===== src/rtl/gpio_seq_pkg.sv =====
// Shared types and constants for the GPIO bit-bang sequencer.
package gpio_seq_pkg;

  // Command opcodes stored in the upper two bits of each command RAM word.
  typedef enum logic [1:0] {
    OpSetData = 2'd0,
    OpSetOe   = 2'd1,
    OpDelay   = 2'd2,
    OpPoll    = 2'd3
  } op_e;

  // Sequencer FSM states.
  typedef enum logic [2:0] {
    StIdle    = 3'd0,
    StFetch   = 3'd1,
    StExec    = 3'd2,
    StDelay   = 3'd3,
    StPollRq  = 3'd4,
    StPollChk = 3'd5,
    StFinish  = 3'd6
  } state_e;

  // CPU-side register word addresses.
  localparam logic [2:0] AddrCtrl     = 3'd0;
  localparam logic [2:0] AddrStatus   = 3'd1;
  localparam logic [2:0] AddrLen      = 3'd2;
  localparam logic [2:0] AddrCmdOp    = 3'd3;
  localparam logic [2:0] AddrCmdArg   = 3'd4;
  localparam logic [2:0] AddrPollMask = 3'd5;
  localparam logic [2:0] AddrPollTmo  = 3'd6;
  localparam logic [2:0] AddrPins     = 3'd7;

  // CTRL register bit positions.
  localparam int unsigned CtrlStartBit = 0;
  localparam int unsigned CtrlAbortBit = 1;
  localparam int unsigned CtrlClrBit   = 2;

  // GPIO peripheral word addresses.
  localparam logic [2:0] GpioAddrData = 3'd2;
  localparam logic [2:0] GpioAddrOe   = 3'd4;

  // Width of one command word: {opcode, 32-bit argument}.
  localparam int unsigned CmdWidth = 34;

endpackage


===== src/rtl/gpio_seq_ram.sv =====
// Command RAM: one write port from the CPU loader, one registered read port for the sequencer.
module gpio_seq_ram #(
  parameter int unsigned DEPTH = 16,
  parameter int unsigned AW    = 4,
  parameter int unsigned WIDTH = 34
) (
  input  logic             clk_i,
  input  logic             rst_i,
  input  logic             we_i,
  input  logic [AW-1:0]    waddr_i,
  input  logic [WIDTH-1:0] wdata_i,
  input  logic             re_i,
  input  logic [AW-1:0]    raddr_i,
  output logic [WIDTH-1:0] rdata_o
);

  logic [WIDTH-1:0] mem_q [DEPTH];
  logic [WIDTH-1:0] rdata_q, rdata_d;

  // Storage array; intentionally not reset.
  always_ff @(posedge clk_i) begin
    if (we_i) begin
      mem_q[waddr_i] <= wdata_i;
    end
  end

  // Read data holds its value between fetches so the current command stays visible.
  always_comb begin
    rdata_d = rdata_q;
    if (re_i) begin
      rdata_d = mem_q[raddr_i];
    end
  end

  // Registered read output.
  always_ff @(posedge clk_i or posedge rst_i) begin
    if (rst_i) begin
      rdata_q <= '0;
    end else begin
      rdata_q <= rdata_d;
    end
  end

  assign rdata_o = rdata_q;

endmodule


===== src/rtl/gpio_seq_ctrl.sv =====
// GPIO bit-bang sequencer: runs a CPU-loaded command program against the GPIO slave port.
module gpio_seq_ctrl
  import gpio_seq_pkg::*;
#(
  parameter int unsigned DEPTH = 16,
  parameter int unsigned AW    = 4
) (
  input  logic        csi_MCLK_clk,
  input  logic        rsi_MRST_reset,
  input  logic [2:0]  avs_ctrl_address,
  input  logic        avs_ctrl_write,
  input  logic        avs_ctrl_read,
  input  logic [31:0] avs_ctrl_writedata,
  output logic [31:0] avs_ctrl_readdata,
  output logic        avs_ctrl_waitrequest,
  output logic [2:0]  avm_gpio_address,
  output logic        avm_gpio_write,
  output logic        avm_gpio_read,
  output logic [31:0] avm_gpio_writedata,
  output logic [3:0]  avm_gpio_byteenable,
  input  logic [31:0] avm_gpio_readdata,
  output logic        irq
);

  localparam logic [AW:0]   LenOne = 1;
  localparam logic [AW-1:0] PtrOne = 1;

  state_e          state_q, state_d;
  logic [AW:0]     pc_q, pc_d;
  logic [AW:0]     len_q, len_d;
  logic [AW-1:0]   ld_ptr_q, ld_ptr_d;
  logic [1:0]      op_stage_q, op_stage_d;
  logic [31:0]     mask_q, mask_d;
  logic [31:0]     tmo_q, tmo_d;
  logic [31:0]     pins_q, pins_d;
  logic [31:0]     cnt_q, cnt_d;
  logic            busy_q, busy_d;
  logic            done_q, done_d;
  logic            timeout_q, timeout_d;
  logic [31:0]     rdata_q, rdata_d;

  logic            ctrl_wr, start, abort, clr;
  logic            ram_we, ram_re;
  logic [CmdWidth-1:0] ram_wdata, ram_rdata;
  op_e             cmd_op;
  logic [31:0]     cmd_arg;
  logic            last_cmd, poll_match, adv;

  assign ctrl_wr = avs_ctrl_write && (avs_ctrl_address == AddrCtrl);
  assign start   = ctrl_wr && avs_ctrl_writedata[CtrlStartBit];
  assign abort   = ctrl_wr && avs_ctrl_writedata[CtrlAbortBit];
  assign clr     = ctrl_wr && avs_ctrl_writedata[CtrlClrBit];

  assign ram_we    = avs_ctrl_write && (avs_ctrl_address == AddrCmdArg) && !busy_q;
  assign ram_wdata = {op_stage_q, avs_ctrl_writedata};
  assign ram_re    = (state_q == StFetch);

  gpio_seq_ram #(
    .DEPTH(DEPTH),
    .AW   (AW),
    .WIDTH(CmdWidth)
  ) u_ram (
    .clk_i  (csi_MCLK_clk),
    .rst_i  (rsi_MRST_reset),
    .we_i   (ram_we),
    .waddr_i(ld_ptr_q),
    .wdata_i(ram_wdata),
    .re_i   (ram_re),
    .raddr_i(pc_q[AW-1:0]),
    .rdata_o(ram_rdata)
  );

  assign cmd_op     = op_e'(ram_rdata[CmdWidth-1:CmdWidth-2]);
  assign cmd_arg    = ram_rdata[31:0];
  assign last_cmd   = (pc_q == (len_q - LenOne));
  assign poll_match = ((avm_gpio_readdata ^ cmd_arg) & mask_q) == '0;

  // CPU-programmed configuration registers and command loader pointer.
  always_comb begin
    len_d      = len_q;
    ld_ptr_d   = ld_ptr_q;
    op_stage_d = op_stage_q;
    mask_d     = mask_q;
    tmo_d      = tmo_q;
    if (avs_ctrl_write) begin
      case (avs_ctrl_address)
        AddrLen: begin
          if (!busy_q) begin
            len_d    = avs_ctrl_writedata[AW:0];
            ld_ptr_d = '0;
          end
        end
        AddrCmdOp: begin
          if (!busy_q) begin
            op_stage_d = avs_ctrl_writedata[1:0];
          end
        end
        AddrCmdArg: begin
          if (!busy_q) begin
            ld_ptr_d = ld_ptr_q + PtrOne;
          end
        end
        AddrPollMask: mask_d = avs_ctrl_writedata;
        AddrPollTmo:  tmo_d  = avs_ctrl_writedata;
        default: ;
      endcase
    end
  end

  // Sequencer next-state: program execution, status flags and pin capture.
  always_comb begin
    state_d   = state_q;
    pc_d      = pc_q;
    cnt_d     = cnt_q;
    busy_d    = busy_q;
    done_d    = done_q;
    timeout_d = timeout_q;
    pins_d    = pins_q;
    adv       = 1'b0;

    if (clr) begin
      done_d    = 1'b0;
      timeout_d = 1'b0;
    end

    unique case (state_q)
      StIdle: begin
        if (start) begin
          if (len_q == '0) begin
            done_d = 1'b1;
          end else begin
            pc_d      = '0;
            busy_d    = 1'b1;
            done_d    = 1'b0;
            timeout_d = 1'b0;
            state_d   = StFetch;
          end
        end
      end
      StFetch: state_d = StExec;
      StExec: begin
        unique case (cmd_op)
          OpSetData, OpSetOe: adv = 1'b1;
          OpDelay: begin
            // The DELAY state is entered only for non-zero counts so arg cycles are added exactly.
            if (cmd_arg == '0) begin
              adv = 1'b1;
            end else begin
              cnt_d   = cmd_arg - 32'd1;
              state_d = StDelay;
            end
          end
          OpPoll: begin
            cnt_d   = tmo_q;
            state_d = StPollRq;
          end
        endcase
      end
      StDelay: begin
        if (cnt_q == '0) begin
          adv = 1'b1;
        end else begin
          cnt_d = cnt_q - 32'd1;
        end
      end
      StPollRq: state_d = StPollChk;
      StPollChk: begin
        pins_d = avm_gpio_readdata;
        if (poll_match) begin
          adv = 1'b1;
        end else if (cnt_q == '0) begin
          timeout_d = 1'b1;
          state_d   = StFinish;
        end else begin
          cnt_d   = cnt_q - 32'd1;
          state_d = StPollRq;
        end
      end
      StFinish: begin
        busy_d  = 1'b0;
        done_d  = !timeout_q;
        state_d = StIdle;
      end
      default: state_d = StIdle;
    endcase

    if (adv) begin
      if (last_cmd) begin
        state_d = StFinish;
      end else begin
        pc_d    = pc_q + LenOne;
        state_d = StFetch;
      end
    end

    // Abort beats everything else and never reports completion.
    if (abort) begin
      state_d   = StIdle;
      busy_d    = 1'b0;
      done_d    = clr ? 1'b0 : done_q;
      timeout_d = clr ? 1'b0 : timeout_q;
    end
  end

  // CPU read data mux, registered on the read strobe.
  always_comb begin
    rdata_d = rdata_q;
    if (avs_ctrl_read) begin
      case (avs_ctrl_address)
        AddrStatus:   rdata_d = {16'h0, 8'(pc_q), 5'h0, timeout_q, done_q, busy_q};
        AddrLen:      rdata_d = 32'(len_q);
        AddrPollMask: rdata_d = mask_q;
        AddrPollTmo:  rdata_d = tmo_q;
        AddrPins:     rdata_d = pins_q;
        default:      rdata_d = '0;
      endcase
    end
  end

  // State registers.
  always_ff @(posedge csi_MCLK_clk or posedge rsi_MRST_reset) begin
    if (rsi_MRST_reset) begin
      state_q    <= StIdle;
      pc_q       <= '0;
      len_q      <= '0;
      ld_ptr_q   <= '0;
      op_stage_q <= '0;
      mask_q     <= '0;
      tmo_q      <= '0;
      pins_q     <= '0;
      cnt_q      <= '0;
      busy_q     <= 1'b0;
      done_q     <= 1'b0;
      timeout_q  <= 1'b0;
      rdata_q    <= '0;
    end else begin
      state_q    <= state_d;
      pc_q       <= pc_d;
      len_q      <= len_d;
      ld_ptr_q   <= ld_ptr_d;
      op_stage_q <= op_stage_d;
      mask_q     <= mask_d;
      tmo_q      <= tmo_d;
      pins_q     <= pins_d;
      cnt_q      <= cnt_d;
      busy_q     <= busy_d;
      done_q     <= done_d;
      timeout_q  <= timeout_d;
      rdata_q    <= rdata_d;
    end
  end

  // GPIO master strobes decoded from the current state; write and read are mutually exclusive.
  always_comb begin
    avm_gpio_write     = (state_q == StExec) && ((cmd_op == OpSetData) || (cmd_op == OpSetOe));
    avm_gpio_read      = (state_q == StPollRq);
    avm_gpio_address   = ((state_q == StExec) && (cmd_op == OpSetOe)) ? GpioAddrOe : GpioAddrData;
    avm_gpio_writedata = avm_gpio_write ? cmd_arg : '0;
  end

  assign avm_gpio_byteenable  = 4'hF;
  assign avs_ctrl_waitrequest = 1'b0;
  assign avs_ctrl_readdata    = rdata_q;
  assign irq                  = done_q | timeout_q;

endmodule


===== config.mk =====
export PLATFORM = ihp-sg13g2
export DESIGN_NAME = gpio_seq_ctrl
export DESIGN_NICKNAME = d
export VERILOG_FILES = /design/src/rtl/gpio_seq_pkg.sv /design/src/rtl/gpio_seq_ram.sv /design/src/rtl/gpio_seq_ctrl.sv
export SDC_FILE = /design/constraint.sdc
export NUM_CORES = 1
export LEC_CHECK = 0
export BUFFER_PORTS_ARGS = -buffer_cell sg13g2_buf_2
export CORE_MARGIN = 18
export CORE_UTILIZATION = 25
export DETAILED_ROUTE_END_ITERATION = 8
export GPL_ROUTABILITY_DRIVEN = 1
export PLACE_DENSITY_LB_ADDON = 0.2
export SETUP_SLACK_MARGIN = 0.02
export SKIP_CTS_REPAIR_TIMING = 1
export SLEW_MARGIN = 30
export SYNTH_ARGS = -nofsm -noshare
export SYNTH_HDL_FRONTEND = slang
export SYNTH_SLANG_ARGS = --single-unit

===== constraint.sdc =====
create_clock -name csi_MCLK_clk -period 5.7 [get_ports csi_MCLK_clk]
set_clock_uncertainty 0.2 [all_clocks]
set_input_delay 1.14 -clock csi_MCLK_clk [delete_from_list [all_inputs] [get_ports csi_MCLK_clk]]
set_output_delay 1.14 -clock csi_MCLK_clk [all_outputs]
set_load 0.01 [all_outputs]

**Word-level counts from Yosys, hierarchy flattened**

Memories as Yosys holds them, arrays and structs flattened. A register that Yosys moved wholly into a read port is not among the register bits.
Index checks and enable logic that the tools add are counted.

- Register bits: 182
- Bits in writable memories: 544
- Output and inout bits: 75
- Word-level logic and storage cells: 132
- Memories kept: 1

Memory list:

| memory | depth | bits a word | rd ports | clocked after memory_dff | write ports | line | text |
|---|---|---|---|---|---|---|---|
| u_ram.mem_q | 16 | 34 | 1 | 1 | 1 | gpio_seq_ram.sv:17 | `logic [WIDTH-1:0] mem_q [DEPTH];` |

- Add/subtract/negate cells: 5
- Eq/ne operators: 30
- Muxes and demuxes: 49
- Bitwise logic cells: 4
- Reduce and logical (&&, ||, !) cells: 30

Operator list:

| operator | number |
|---|---|
| $pmux 32 s5 | 1 |
| $mux 32 | 4 |
| $logic_not 32->1 | 3 |
| $pmux 32 s3 | 1 |
| $pmux 32 s2 | 1 |
| $sub 32x1->32 const B | 2 |
| $and 32x32->32 | 1 |
| $xor 32x32->32 | 1 |
| $mux 5 | 5 |
| $mux 3 | 8 |
| $eq 3x3->1 const B | 7 |
| $mux 1 | 18 |
| $pmux 3 s6 | 1 |
| $eq 3x2->1 const B | 4 |
| $ne 3x3->1 const B | 4 |
| $ne 4x4->1 const B | 3 |
| $reduce_and 3->1 | 3 |
| $logic_and 1x1->1 | 8 |
| $mux 4 | 2 |
| $pmux 1 s2 | 4 |
| $pmux 4 s2 | 1 |
| $reduce_and 4->1 | 2 |
| $eq 3x1->1 const B | 2 |
| $logic_not 3->1 | 2 |
| 24 further kinds | 30 |

**Logic depth before layout (Yosys ltp)**

Gate-level depths: netlist (run 1).

- Word-level depth: 8
- Depth in mapped cells: 14
- Depth with buffers taken out: 8

**Hierarchy**

Synthesis (run 1) repeated with hierarchy kept, for this count alone.

- Cell total of the unflattened synthesis: 3035
- Area total of the unflattened synthesis: 69436.2 um2

By module, submodules not included:

| module | times used | cells each | area an instance (um2) |
|---|---|---|---|
| gpio_seq_ram | 1 | 1918 | 50454.8 |
| gpio_seq_ctrl | 1 | 1117 | 18981.4 |

**Worst setup path after synthesis (run 1)**

Ideal clock, no wire load.

- Kind: input to register
- Start point: input port avs_ctrl_address[2]
- End point: memory u_ram.mem_q[12][10]
- Library setup time: 0.122 ns
- Data arrival time: 2.263 ns
- Path slack: 3.115 ns
- Stages: 11
- Path buffers: 5
- Cell sequence: buf_4 nor2b_1 nand2b_1 buf_2 nor3_1 buf_2 nand2b_1 nor2_1 buf_4 buf_4 mux2_1

- Word-level cells in the longest chain between the ends: 5

RTL lines:

| item | line | text |
|---|---|---|
| start: declaration | gpio_seq_ctrl.sv:10 | `input logic [2:0] avs_ctrl_address,` |
| $eq 3x3->1 | gpio_seq_ctrl.sv:54 | `assign ram_we = avs_ctrl_write && (avs_ctrl_address == AddrCmdArg) && !busy_q;` |
| $logic_and 1x1->1 (2 in series) | gpio_seq_ctrl.sv:54 |  |
| $mux 1 | gpio_seq_ram.sv:22 | `if (we_i) begin` |
| $mux 1 (not written as such) | gpio_seq_ram.sv:23 | `mem_q[waddr_i] <= wdata_i;` |
| end: declaration | gpio_seq_ram.sv:17 |  |

Every way passes these cells.

**Worst setup path in the final report (run 1)**

Ends and elaborated chain as after synthesis.

==> results of run 1 <==
flip-flops by register name (all words and copies together), names as in the netlist, 5 cells and up:
name	flops
avs_ctrl_readdata	32
cnt_q	32
len_q	5
mask_q	32
pc_q	5
pins_q	32
tmo_q	32
u_ram.mem_q	544
u_ram.rdata_o	34
critical path: stages:
cell and delay, ps:
buf_2 150, nor2b_1 160, nand2b_1 260, nor3_1 430, nand2b_1 210, nor2_1 570
buf_2 360, buf_1 280, mux2_1 220
where the power goes:
| part | switching (W) | internal [W] |
|---|---|---|
| sequential | 0.000386 | 0.00809 |
| combinational | 0.00154 | 0.00189 |
| clock | 0.00162 | 0.00288 |
routing by layer:
metal   GRT usage, %  wire, um  vias to the layer above
Metal5             0        21                        -
Metal4        0.0553      1960                        4
Metal3          11.7     76500                      219
Metal2          14.0     73700                    10600
Metal1             -         -                    11700
cells in the mapped netlist, drive strengths merged, types with 15 or more instances:
master	instances
dfrbpq	760
mux2	730
buf	333
mux4	151
o21ai	134
a21oi	91
nor2	76
a22oi	67
nand2	60
and2	57
nand2b	41
xor2	38
inv	33
nand3	29
nor3	26
nor2b	25
xnor2	19
nor4	16
a221oi	15
worst max-delay path by stage:
stage / startpoint / slack (ps) / cells after the start / endpoint
floorplan: rsi_MRST_reset / 490 / 1 / avs_ctrl_readdata[0]
global placement: avs_ctrl_address[2] / 1650 / 9 / u_ram.mem_q[12][6]
detailed placement: avs_ctrl_address[2] / 1590 / 9 / u_ram.mem_q[12][10]
CTS: avs_ctrl_address[2] / 2050 / 9 / u_ram.mem_q[12][10]
global route: avs_ctrl_address[2] / 1830 / 9 / u_ram.mem_q[12][10]
finish: avs_ctrl_address[2] / 1960 / 9 / u_ram.mem_q[12][10]
cell families after synthesis:
group / count (synthesis)
AOI/OAI and AO/OA: 316
xor gates and xnor gates: 57
buffers and inverters: 366
DFF: 760
muxes: 881
other: 2
and+or+nand+nor: 362
final cells by class:
cell class	count	area, um^2	area share [%]
clock buffers	113	5130	6.71
tie cells	550	3990	5.22
multi-input cells	1616	26200	34.3
repair buffers	470	3680	4.81
flip-flops and latches	760	37200	48.7
inverters	33	181	0.237
per-stage QoR:
step	setup WS [ps]	area [um^2]	power (W)	util, %
3_3_place_gp	1650	71300	0.0120	26.9
6_report	1960	76400	0.0164	28.8
2_1_floorplan	495	70700	0.0112	-
3_5_place_dp	1590	71300	0.0120	26.9
5_1_grt	1830	76400	0.0170	28.8
4_1_cts	2050	76400	0.0165	28.8
==> results.yml, run 1 <==
timing:
  hold_violations: 0
  finalMaxSlewViolations: 0
  post-route-period-util_pct: 65.5
  timing.hold.ws_ps: 87.7
  min_period_ps: 3740
  finalSetupTns_ps: 0
  worstMarginPinSlew_ps: 930
  slew_headroom_pct: 62.9
  rsz0062_at_grt: "false"
  setup-violations-final: 0
  drv_fanout: 1
  fmax_ghz: 0.268
clock_network:
  clkLatencyLatePin_ps: 380
  clkTransAtPathRegs_ps: 30
  tritoncts: "built"
  h-tree-depth: 4
  root_buffer: "buf_16"
  numCtsBuffers: 112
  cts.path.max_buffers: 3
  cts.sink_count: 760
finish:
  fin_nets: 3614
  num-fill-cells: 17200
  final_common_cell: "dfrbpq_1"
  final_cell_mix: "dfrbpq_1 (760), mux2_1 (730), tiehi (548)"
  area_growth_pct: 14.6
  diodes: 0
  drive_gt1_share_pct: 7.91
  stdcell_count: 3542
floorplan:
  fp.dieH_um: 553
  die-width_um: 553
  initial_utilization_pct: 25.1
  dieArea_um2: 305000
  nWellTaps: 0
  rows: 136
  ioPinCount: 146
  core_area_um2: 265000
global_routing:
  antenna_found_initial: 2
  grt_pass1_vias: 24700
  grt_overflow: 0
  grt_max_degree: 17
  grt_first_pass_wirelength_um: 216000
  grt_usage_pct: 6.41
synth:
  synth_compound_area_share_pct: 4.71
  synth_comb_area_leader: "multiplexers"
  yosys.area.top_type: "dfrbpq_1"
  syn_area_per_cell_um2: 24.3
  ys_seq_area_share_pct: 55.8
  ys_ff_latch: 760
  ys.flop_type: "dfrbpq_1"
  netlist_top_cells_area: "dfrbpq_1 (56%), mux2_1 (20%), mux4_1 (8.6%)"
  synth_top_cell_area_share_pct: 55.8
  postSynthCellCount: 2744
  synth.area.mux_share_pct: 28.5
  yosys.area_share.simple_pct: 4.87
  synth-warning-count: 1
  synth_xor_area_share_pct: 1.24
  synth_cell_type_count: 39
  synth_area_um2: 66700
worst_setup_path:
  timing.rr.start: "u_ram.rdata_o[25]"
  ff2ff_setup_slack_ps: 2670
  end_kind: "register"
  r2r_end: "cnt_q[2]"
  required_ps: 5740
  arrival_ps: 3770
  crit_fanout: 8
  criticalPathCategory: "primary input to register"
  r2r_cells: 11
  cp-start-kind: "primary input"
routing:
  wl_per_cell_um: 43.0
  first_pass_iters: 5
  drt-total-wl_um: 152000
  drtIter0Drc: 983
  vias_per_cell: 6.34
  vias: 22400
  drc: 0
  postRouteAntennaNets: 0
hold_path:
  worstHoldStart: "avs_ctrl_readdata[14]"
  min_path_cells: 2
  hold_end: "avs_ctrl_readdata[14]"
  hold_class: "register to register"
outcome:
  violations: "max-fanout violations"
  outcome: "finished, violations left"
pwr:
  p_per_area_nw_per_um2: 215
  leakage_nw: 12200
  ir_drop_v: 0.00394
placed_design:
  dp.cells: 3429
  dp_hpwl_um: 117000
  port-buffer-count: 139
  place_congestion: 0.448
run:
  cap_violations: 0
No activity file was read; power rests on OpenSTA's default activity.
==> run 2, diff against run 1 <==
clock period = 3 ns   (was 5.7 ns; I/O delays follow)
==> run 2 against run 1 <==
Critical path depth down 3; non-clock buffer count is 64 higher; combinational power increased by 94%; sequential power grew 90%; the flow still finishes with violations (max-fanout violations); clock power increased by 91%; die area unchanged; critical endpoint is now avm_gpio_writedata[28]; cell count is 1.8% higher; wire length grew 3.3%; final area up 0.97%; critical path type is now register to primary output; first-iteration DRC count fell by 4.2%.
==> results.yml, run 2 (synthesized netlist as in run 1, its figures left out) <==
routing:
  drt-total-wl_um: 157000
  postRouteAntennaNets: 0
  drtIter0Drc: 942
  drt-metal2-wl_um: 75900
  wl_per_cell_um: 43.6
  vias: 22700
  dr_wl_metal4_um: 1830
  first_pass_iters: 4
  drc: 0
  vias_per_cell: 6.29
  wl_metal3_um: 79400
finish:
  num-fill-cells: 17100
  diodes: 0
  regMostFlops: "u_ram.mem_q"
  drive_gt1_share_pct: 9.90
  final_cell_mix: "dfrbpq_1 (760), mux2_1 (730), tiehi (548)"
  fin_util_pct: 29.1
  fin_nets: 3678
  stdcell_count: 3606
  largest_reg_flops: 544
  final_common_cell: "dfrbpq_1"
  area_growth_pct: 15.7
timing:
  slew_headroom_pct: 78.9
  hold_violations: 0
  worstMarginPinSlew_ps: 529
  drv_fanout: 1
  fmax_ghz: 0.391
  setup-violations-final: 0
  post-route-period-util_pct: 85.2
  min_period_ps: 2560
  rsz0062_at_grt: "false"
  finalSetupTns_ps: 0
  finalMaxSlewViolations: 0
pwr:
  leakage_nw: 12200
  ir_drop_v: 0.00603
  p_per_area_nw_per_um2: 406
floorplan:
  initial_utilization_pct: 25.1
  die-width_um: 553
  dieArea_um2: 305000
  fp.dieH_um: 553
  ioPinCount: 146
  core_area_um2: 265000
  rows: 136
  nWellTaps: 0
placed_design:
  port-buffer-count: 139
  dp_hpwl_um: 120000
  place_congestion: 0.463
  dp.cells: 3493
global_routing:
  grt_first_pass_wirelength_um: 221000
  grt_pass1_vias: 24900
  grt_usage_pct: 6.60
  grt_max_degree: 17
  antenna_found_initial: 1
  grt_overflow: 0
worst_setup_path:
  end_kind: "primary output"
  criticalPathCategory: "register to primary output"
  ff2ff_setup_slack_ps: 560
  timing.rr.start: "u_ram.rdata_o[0]"
  crit_fanout: 8
  r2r_cells: 10
  required_ps: 2200
  arrival_ps: 1760
  cp-start-kind: "register"
  r2r_end: "cnt_q[28]"
clock_network:
  tritoncts: "built"
  cts.path.max_buffers: 3
  root_buffer: "buf_16"
  clkTransAtPathRegs_ps: 20
  numCtsBuffers: 112
  clkLatencyLatePin_ps: 370
  h-tree-depth: 4
  cts.sink_count: 760
outcome:
  outcome: "finished, violations left"
  violations: "max-fanout violations"
run:
  cap_violations: 0
hold_path:
  hold_end: "avs_ctrl_readdata[26]"
  worstHoldStart: "avs_ctrl_readdata[26]"
  hold_class: "register to register"
  min_path_cells: 2
-- run 2: layout make-up --
| class | count | area (um^2) | area share [%] |
|---|---|---|---|
| clock buffers | 113 | 5130 | 6.64 |
| multi-input cells | 1616 | 26200 | 34.0 |
| repair buffers | 534 | 4420 | 5.72 |
| inverters | 33 | 183 | 0.237 |
| flip-flops and latches | 760 | 37200 | 48.2 |
| tie cells | 550 | 3990 | 5.17 |
-- run 2: worst max-delay path by stage --
stage                         start  cells past startpoint  slack [ps]                endpoint
3_3_place_gp    avs_ctrl_address[0]                      7         360              mask_q[13]
3_5_place_dp   avm_gpio_readdata[2]                     11         400               cnt_q[28]
2_1_floorplan        rsi_MRST_reset                      1         140    avs_ctrl_readdata[0]
4_1_cts                  state_q[2]                      6         280  avm_gpio_writedata[28]
6_report                 state_q[2]                      6         440  avm_gpio_writedata[28]
5_1_grt                  state_q[2]                      6         150  avm_gpio_writedata[26]
-- run 2: report_power, final --
group,internal (W),switching (W),total [W]
sequential,0.0154,0.000729,0.0161
clock,0.00547,0.00313,0.00861
combinational,0.00364,0.00299,0.00663
-- run 2: layer usage --
metal	share of wire, %	GRT usage (%)
Metal5	0.0095	0
Metal4	1.2	0.120
Metal3	51	12.1
Metal2	48	14.3
-- run 2: worst max-delay path, cell delays in order, from the launching register on --
cell	delay, ps
dfrbpq_1	230
nor2_1	210
and2_1	280
buf_1	260
buf_1	200
and2_1	120
buf_2	90
-- run 2: through the flow --
stage	total power, W	hold WS, ps	setup WS (ps)	cell area, um^2
final	0.0313	84.6	444	77200
after global routing	0.0325	77.8	150	77200
after CTS	0.0315	88.5	285	77200
after detailed placement	0.0229	80.3	400	72000
after global placement	0.0229	77.7	358	72000
after floorplan	0.0213	67.5	137	70700
